===== src/rtl/frq_div_ring.sv =====
// Programmable mclk divider with tick strobe and one-hot/Johnson ring.
// Divisor loads are deferred to the next terminal edge while counting.
module frq_div_ring #(
    parameter int CNT_W   = 16,
    parameter int RING_N  = 4,
    parameter int JOHNSON = 0,
    parameter int DEF_DIV = 10
) (
    input  logic              mclk,
    input  logic              rst,
    input  logic              en,
    input  logic [CNT_W-1:0]  div,
    input  logic              div_ld,
    input  logic              dir,
    output logic              clk,
    output logic              tick,
    output logic [RING_N-1:0] ring,
    output logic              wrap
);

    localparam logic [CNT_W-1:0]  DEF_D = CNT_W'(DEF_DIV);
    localparam logic [CNT_W-1:0]  MIN_D = CNT_W'(2);
    localparam logic [RING_N-1:0] ONE   = RING_N'(1);
    localparam logic [RING_N-1:0] RST_RING =
        (JOHNSON != 0) ? '0 : ONE;

    logic [CNT_W-1:0]  r_cnt;
    logic [CNT_W-1:0]  r_d;
    logic [CNT_W-1:0]  r_pend;
    logic              r_pend_v;
    logic              r_clk;
    logic              r_tick;
    logic              r_wrap;
    logic [RING_N-1:0] r_ring;

    logic [CNT_W:0]    w_dm1;
    logic [CNT_W:0]    w_half;
    logic [CNT_W:0]    w_inc;
    logic              w_term;
    logic [CNT_W-1:0]  w_div;
    logic              w_onehot;
    logic [RING_N-1:0] w_ring_nx;

    // One extra bit keeps D-1 and (D+1)>>1 exact at the top of the range.
    assign w_dm1  = {1'b0, r_d} - 1'b1;
    assign w_half = ({1'b0, r_d} + 1'b1) >> 1;
    assign w_inc  = {1'b0, r_cnt} + 1'b1;
    assign w_term = en && ({1'b0, r_cnt} == w_dm1);
    assign w_div  = (div < MIN_D) ? MIN_D : div;

    assign w_onehot = (r_ring != '0) &&
                      ((r_ring & (r_ring - ONE)) == '0);

    // Next ring pattern for the coming advance.
    always_comb begin
        w_ring_nx = r_ring;
        if (JOHNSON != 0) begin
            if (dir)
                w_ring_nx = {r_ring[RING_N-2:0], ~r_ring[RING_N-1]};
            else
                w_ring_nx = {~r_ring[0], r_ring[RING_N-1:1]};
        end else if (!w_onehot) begin
            w_ring_nx = ONE;
        end else if (dir) begin
            w_ring_nx = {r_ring[RING_N-2:0], r_ring[RING_N-1]};
        end else begin
            w_ring_nx = {r_ring[0], r_ring[RING_N-1:1]};
        end
    end

    // Period counter, active divisor and pending divisor.
    always_ff @(posedge mclk or negedge rst) begin
        if (!rst) begin
            r_cnt    <= '0;
            r_d      <= DEF_D;
            r_pend   <= '0;
            r_pend_v <= 1'b0;
        end else if (en) begin
            if (w_term) begin
                r_cnt    <= '0;
                r_pend_v <= 1'b0;
                if (div_ld)
                    r_d <= w_div;
                else if (r_pend_v)
                    r_d <= r_pend;
            end else begin
                r_cnt <= w_inc[CNT_W-1:0];
                if (div_ld) begin
                    r_pend   <= w_div;
                    r_pend_v <= 1'b1;
                end
            end
        end else if (div_ld) begin
            r_d      <= w_div;
            r_cnt    <= '0;
            r_pend_v <= 1'b0;
        end
    end

    // Divided clock: rises on the terminal edge, falls at mid-period.
    always_ff @(posedge mclk or negedge rst) begin
        if (!rst) begin
            r_clk <= 1'b0;
        end else if (en) begin
            if (w_term)
                r_clk <= 1'b1;
            else if (w_inc == w_half)
                r_clk <= 1'b0;
        end else if (div_ld) begin
            r_clk <= 1'b0;
        end
    end

    // Ring advance plus tick and wrap strobes.
    always_ff @(posedge mclk or negedge rst) begin
        if (!rst) begin
            r_ring <= RST_RING;
            r_tick <= 1'b0;
            r_wrap <= 1'b0;
        end else begin
            r_tick <= w_term;
            r_wrap <= w_term && (w_ring_nx == RST_RING);
            if (w_term)
                r_ring <= w_ring_nx;
        end
    end

    assign clk  = r_clk;
    assign tick = r_tick;
    assign ring = r_ring;
    assign wrap = r_wrap;

endmodule


===== config.mk =====
export PLATFORM = asap7
export DESIGN_NAME = frq_div_ring
export DESIGN_NICKNAME = d
export VERILOG_FILES = /design/src/rtl/frq_div_ring.sv
export SDC_FILE = /design/constraint.sdc
export NUM_CORES = 1
export LEC_CHECK = 0
export ABC_CLOCK_PERIOD_IN_PS = 360
export BUFFER_PORTS_ARGS = -buffer_cell BUFx3_ASAP7_75t_R
export CAP_MARGIN = 20
export CORE_ASPECT_RATIO = 2
export CORE_UTILIZATION = 35
export CORNER = TC
export CTS_CLUSTER_SIZE = 16
export DETAILED_ROUTE_END_ITERATION = 6
export REMOVE_ABC_BUFFERS = 1
export SLEW_MARGIN = 40
export SYNTH_ARGS = -nofsm -noshare
export SYNTH_HDL_FRONTEND = slang
export SYNTH_SLANG_ARGS = --single-unit

===== constraint.sdc =====
# times in ps, capacitances in fF
create_clock -name mclk -period 360 [get_ports mclk]
set_input_delay 54 -clock mclk [delete_from_list [all_inputs] [get_ports mclk]]
set_output_delay 54 -clock mclk [all_outputs]
set_load 0.5 [all_outputs]

**Word level (Yosys, flattened, before mapping)**

Cells that the tools add are included.

- Add/sub/neg operators: 4
- $lt $le $gt $ge: 1
- Equality and inequality tests: 6
- Muxes and demuxes: 18
- Bitwise operators: 2
- Reduce and logical (&&, ||, !) cells: 11

Operators by type and width:

| kind | number |
|---|---|
| 16-bit 2-to-1 mux | 9 |
| 16-bit by 1-bit adder with 17-bit output (second input constant) | 2 |
| 16-bit by 17-bit equality test with 1-bit output | 1 |
| 17-bit by 16-bit equality test with 1-bit output | 1 |
| 16-bit by 1-bit subtractor with 17-bit output (second input constant) | 1 |
| 16-bit by 2-bit less-than comparator with 1-bit output (second input constant) | 1 |
| 4-bit 2-to-1 mux | 2 |
| 1-bit 2-to-1 mux | 7 |
| 3-bit AND reduction | 2 |
| 4-bit AND | 1 |
| 4-bit by 1-bit equality test with 1-bit output (second input constant) | 1 |
| 4-bit logical NOT | 1 |
| 2-bit AND reduction | 2 |
| 2-bit nonzero test | 2 |
| 4-bit nonzero test | 1 |
| 4-bit by 1-bit subtractor with 4-bit output (second input constant) | 1 |
| 1-bit logical AND | 3 |
| 3-bit by 1-bit != test with 1-bit output (second input constant) | 1 |
| 3-bit != test (second input constant) | 1 |
| 2-bit by 1-bit != test with 1-bit output (second input constant) | 1 |
| 1-bit NOT | 1 |

- Register bits: 56
- Input bits: 21
- Output and inout bits: 7
- Word-level logic and storage cells: 50

**Depth between registers and ports, before layout**

- Depth in word-level cells: 7
- Depth in mapped cells: 12
- Gate-level depth less buffers: 9

**Least setup slack after synthesis**

No wires, ideal clock.

- Path type: register to register
- Start: reg r_d[2]
- End: reg r_d[15]
- Setup time: 18.8 ps
- Arrival time: 384.0 ps
- Required time: 341.2 ps
- Setup slack: -42.8 ps
- Stages on the path, launching flop included: 12
- Buffers on the path: 3
- Clock period less this slack: 402.8 ps
- Path through: DFFASRHQNx1 BUFx6f AND4x2 BUFx6f AND4x1 XNOR2x2 OR4x1 OA31x2 AO21x2 BUFx3 NAND2x1 OA21x2

- Longest elaborated chain between the ends: 5
- Elaborated cells on any way between the ends: 6
- Those cells by class: add/sub (1); eq/ne (3); reduce/logical (2)

Ends and longest elaborated chain:

| what | line | source |
|---|---|---|
| start: declaration | 28 | `logic [CNT_W-1:0] r_d;` |
| start signal: assignment | 83 | `r_d <= w_div;` |
| start signal: assignment | 85 | `r_d <= r_pend;` |
| start signal: assignment | 94 | `r_d <= w_div;` |
| 16-bit by 1-bit subtractor with 17-bit output (*) | 45 | `assign w_dm1 = {1'b0, r_d} - 1'b1;` |
| 16-bit by 17-bit equality test with 1-bit output (*) | 48 | `assign w_term = en && ({1'b0, r_cnt} == w_dm1);` |
| 1-bit logical AND (*) | 48 |  |
| 3-bit != test (no line) / 2-bit by 1-bit != test with 1-bit output (equally long branches) | - |  |
| 3-bit AND reduction (no line) (*) | - |  |

Mark *: on every way between the ends. The rest lies on a longest branch, timed or not.
A chain may end at the register's enable or synchronous reset.

**Worst setup path in the final report**

- Start: reg r_d[2]
- End: reg r_ring[2] (netlist: ring[2])

- Longest elaborated chain between the ends: 3

Ends and longest elaborated chain:

| what | line | source |
|---|---|---|
| 16-bit by 1-bit subtractor with 17-bit output | 45 |  |
| 16-bit by 17-bit equality test with 1-bit output | 48 |  |
| 1-bit logical AND | 48 |  |
| net w_term | 39 | `logic w_term;` |
| end signal: assignment | 124 | `r_ring <= w_ring_nx;` |
| end: declaration | 34 | `logic [RING_N-1:0] r_ring;` |

The timed path passes the listed nets, and every way through them passes these cells.

==> report_table.html <==
<table>
<tr><th>Metric</th><th>Value</th></tr>
<tr><th colspan="2">Route</th></tr>
<tr><td>Antenna-violating nets left</td><td>0</td></tr>
<tr><td>Post-detailed-route wirelength per cell</td><td>about 2.0 um</td></tr>
<tr><td>Sum of routed wire length over all layers</td><td>1520 um</td></tr>
<tr><td>Length of routed wiring on M2</td><td>449 um</td></tr>
<tr><td>M3 wire length</td><td>961 um</td></tr>
<tr><td>Iteration-0 DRC count of the detailed router</td><td>73</td></tr>
<tr><td>Via count</td><td>4852</td></tr>
<tr><td>WL M4</td><td>68 um</td></tr>
<tr><td>DR vias/cell</td><td>6.28</td></tr>
<tr><td>DRC violations left</td><td>0</td></tr>
<tr><td>Drt first pass iters</td><td>3</td></tr>
<tr><th colspan="2">Synthesis</th></tr>
<tr><td>Netlist area before placement</td><td>64.7 sq um</td></tr>
<tr><td>Share of the synthesized area in the top cell type</td><td>32.8%</td></tr>
<tr><td>Synthesized area per cell</td><td>0.138 sq um</td></tr>
<tr><td>Post-synthesis cell count</td><td>470</td></tr>
<tr><td>Number of unique standard cell types used by synthesis</td><td>44</td></tr>
<tr><td>Sequential share of the synthesized area</td><td>32.8%</td></tr>
<tr><td>Biggest area consumer among synthesized cells</td><td>DFFASRHQNx1</td></tr>
<tr><td>Post-synthesis sequential element count</td><td>56</td></tr>
<tr><td>Number of warnings reported in the yosys synthesis log</td><td>1</td></tr>
<tr><td>Top post-synthesis cells by area</td><td>DFFASRHQNx1, XNOR2x2, AO21x1</td></tr>
<tr><th colspan="2">Global route</th></tr>
<tr><td>GRT Resource Usage Total</td><td>between 7 and 8%</td></tr>
<tr><td>First-pass GRT wire length</td><td>2370 um</td></tr>
<tr><td>Final global-route overflow total</td><td>0</td></tr>
<tr><td>Via count of the first global-routing pass</td><td>4815</td></tr>
<tr><td>Maximum number of pins on one net before global-route repair</td><td>57</td></tr>
<tr><th colspan="2">Timing</th></tr>
<tr><td>Unrepaired setup endpoints after global routing</td><td>yes</td></tr>
<tr><td>Min cycle time layout</td><td>395 ps</td></tr>
<tr><td>Fmax</td><td>2530 MHz</td></tr>
<tr><td>TNS Setup</td><td>-1273 ps</td></tr>
<tr><td>Worst setup margin</td><td>-35.2 ps</td></tr>
<tr><td>Setup Viol. Count Final</td><td>53</td></tr>
<tr><td>Final worst clock skew</td><td>a little under 5 ps</td></tr>
<tr><td>Number of hold violations in the final report</td><td>0</td></tr>
<tr><td>Tightest slew margin relative to the limit</td><td>67.9%</td></tr>
<tr><td>Final Max Tran Viols</td><td>0</td></tr>
<tr><td>Post-route fraction of the period consumed by the critical path</td><td>110%</td></tr>
<tr><td>Transition time at the pin with the least slew margin</td><td>between 100 and 150 ps</td></tr>
<tr><th colspan="2">Final layout</th></tr>
<tr><td>Synthesis-to-finish area growth</td><td>27.8%</td></tr>
<tr><td>Commonest non-fill, non-tap cell in the layout</td><td>BUFx3</td></tr>
<tr><td>Ratio of cells with drive above 1 in the final layout</td><td>41.1%</td></tr>
<tr><td>Number of nets in the layout</td><td>between 600 and 700</td></tr>
<tr><td>Total inserted antenna cells</td><td>0</td></tr>
<tr><td>Commonest non-fill, non-tap cells in the layout</td><td>BUFx3, DFFASRHQNx1, TIEHIx1</td></tr>
<tr><th colspan="2">Worst setup path</th></tr>
<tr><td>Launch point of the worst reg-to-reg path</td><td>r_d[2]$_DFFE_PN0P_</td></tr>
<tr><td>Critical path type</td><td>reg2reg</td></tr>
<tr><td>Type of element capturing the critical path</td><td>flop</td></tr>
<tr><td>Required time of the worst setup path</td><td>407 ps</td></tr>
<tr><td>Worst Setup SP</td><td>r_d[2]$_DFFE_PN0P_</td></tr>
<tr><td>Worst Path Arrival</td><td>442 ps</td></tr>
<tr><td>Worst-path maximum fanout</td><td>6</td></tr>
<tr><td>Critical Path Start Type</td><td>flop</td></tr>
<tr><th colspan="2">Clock network</th></tr>
<tr><td>Number of CTS-inserted buffers</td><td>5</td></tr>
<tr><td>Clock network latency to the later pin of the worst-skew pair</td><td>62 ps</td></tr>
<tr><td>Buffer depth of the longest clock path</td><td>2</td></tr>
<tr><td>Buffer type at the clock tree root</td><td>BUFx4</td></tr>
<tr><td>H-tree level count</td><td>2</td></tr>
<tr><td>CTS sink count</td><td>56</td></tr>
<tr><td>TritonCTS clock tree</td><td>done</td></tr>
<tr><td>Clock slew at reported path FFs</td><td>31 ps</td></tr>
<tr><th colspan="2">Floorplan</th></tr>
<tr><td>Site row count</td><td>70</td></tr>
<tr><td>Floorplan die area</td><td>247 sq um</td></tr>
<tr><td>Placeable core region</td><td>181 sq um</td></tr>
<tr><td>Starting density of the core</td><td>~36%</td></tr>
<tr><td>Die width</td><td>11.6 um</td></tr>
<tr><td>I/O pin count</td><td>28</td></tr>
<tr><td>Die Y-Extent</td><td>approximately 21 um</td></tr>
<tr><th colspan="2">Status</th></tr>
<tr><td>Result of the run</td><td>finished with violations</td></tr>
<tr><td>Violations in the final reports</td><td>negative setup slack</td></tr>
<tr><th colspan="2">Min path</th></tr>
<tr><td>Type of the tightest min-delay check</td><td>in2reg</td></tr>
<tr><td>Worst Hold Launch</td><td>div[10]</td></tr>
<tr><th colspan="2">Power</th></tr>
<tr><td>Lkg Pwr</td><td>68.1 nW</td></tr>
<tr><td>Total power after layout</td><td>between 400 and 500 uW</td></tr>
<tr><td>Peak ir drop on the vdd network</td><td>0.00215 V</td></tr>
<tr><td>Power per Cell Area</td><td>5950 nW/um^2</td></tr>
<tr><th colspan="2">Placed design</th></tr>
<tr><td>Post-detailed-placement half-perimeter wirelength</td><td>1160 um</td></tr>
<tr><td>Number of port buffers</td><td>27</td></tr>
<tr><td>GPL Wtd Cong</td><td>0.541</td></tr>
<tr><th colspan="2">Flow run</th></tr>
<tr><td>MaxCap Viol Count</td><td>0</td></tr>
</table>
registers in the layout, indices dropped and copies added, names as in the netlist:
name / count
r_cnt: 16
wrap: 1
r_pend: 16
clk: 1
r_pend_v: 1
ring: 4
tick: 1
r_d: 16
report_power, final:
group	leakage (nW)	total (mW)	internal [mW]	switching, mW
registers	9.32	0.171	0.157	0.0144
clock network	0.827	0.0917	0.0290	0.0627
logic	58.0	0.229	0.122	0.107
path summary, 6_finish.rpt:
path                                           to  slack (ps)  depth (start not counted)
max in group asynchronous  r_pend[14]$_DFFE_PN0P_         255                          5
hold reg to reg                   clk$_DFFE_PN0P_          70                          2
min in group asynchronous    r_cnt[1]$_DFFE_PN0P_          15                          3
setup / recovery              ring[2]$_DFFE_PN0P_         -35                          9
setup reg to reg              ring[2]$_DFFE_PN0P_         -35                          9
hold / removal             r_pend[10]$_DFFE_PN0P_           9                          2
per-layer routing:
metal  track usage (%)  up-vias  share of wire [%]
M1                   -     1897                  -
M2                12.5     2758                 30
M3                20.2      176                 63
M4                1.10       21                4.5
M5                2.25        0                2.8
M6                   0        0                  0
M7                   0        -                  0
cell families (layout without fill, tap and decap cells):
group	after synthesis	after routing	synth area share, %
AND/OR/NAND/NOR	180	183	26.7
AO/OA/AOI/OAI	110	110	18.9
other	1	56	0.0676
buffers and inverters	69	174	8.04
XOR/XNOR	54	54	13.5
flip-flops	56	56	32.8
cell usage after synthesis, drive strengths merged:
library cell / instances
XNOR2: 35
OAI21: 12
DFFASRHQN: 56
AND2: 7
AO21: 42
OA21: 23
AOI21: 2
NAND3: 6
OAI22: 8
AND4: 14
AND5: 6
AO211: 1
AO31: 1
OR5: 6
OA211: 5
NAND2: 36
AO221: 3
OA33: 2
XOR2: 19
AO32: 4
BUF: 37
INV: 32
AND3: 14
AOI211: 3
TIEHI: 1
OR3: 24
AO22: 3
NOR2: 40
OR2: 12
OR4: 15
OA31: 1
stage by stage:
step	std cells	area (sq um)	setup WS, ps	hold WS, ps	util [%]
detailed placement	745	78.1	-46.4	72.6	43.2
global placement	745	78.1	-44.9	72.5	43.2
CTS	766	81.0	-30.6	5.85	44.8
global route	773	82.7	-44.4	3.64	45.8
floorplan	488	63.3	-126	27.3	-
finish	773	82.7	-35.2	8.70	45.8
repair_timing:
action / 4_1_cts / 5_1_grt
hold endpoints to repair: 0 / 13
hold buffers: 0 / 3
pin swaps: 13 / 4
gates resized for setup: 24 / 12
endpoints found under the setup margin: 52 / 54
setup buffers: 9 / 2
cloned: 4 / 0
worst max-delay path: stages (launching register included):
cell         delay (ps)
DFFASRHQNx1          64
AND4x2               51
AND5x2               43
XNOR2x2              37
OR4x1                38
OR5x1                58
BUFx6f               29
INVx5                 9
AND4x1               30
AO21x1               17
cell type report:
type | instances | area [sq um]
Fill cell | 941 | 97.9
Inverter | 32 | 1.46
Clock inverter | 3 | 0.219
Multi-Input combinational cell | 347 | 39.2
Tap cell | 140 | 4.08
Clock buffer | 5 | 0.510
Sequential cell | 56 | 21.2
Timing Repair Buffer | 134 | 13.6
Tie cell | 56 | 2.45
Power figures use the tool's default switching activity.
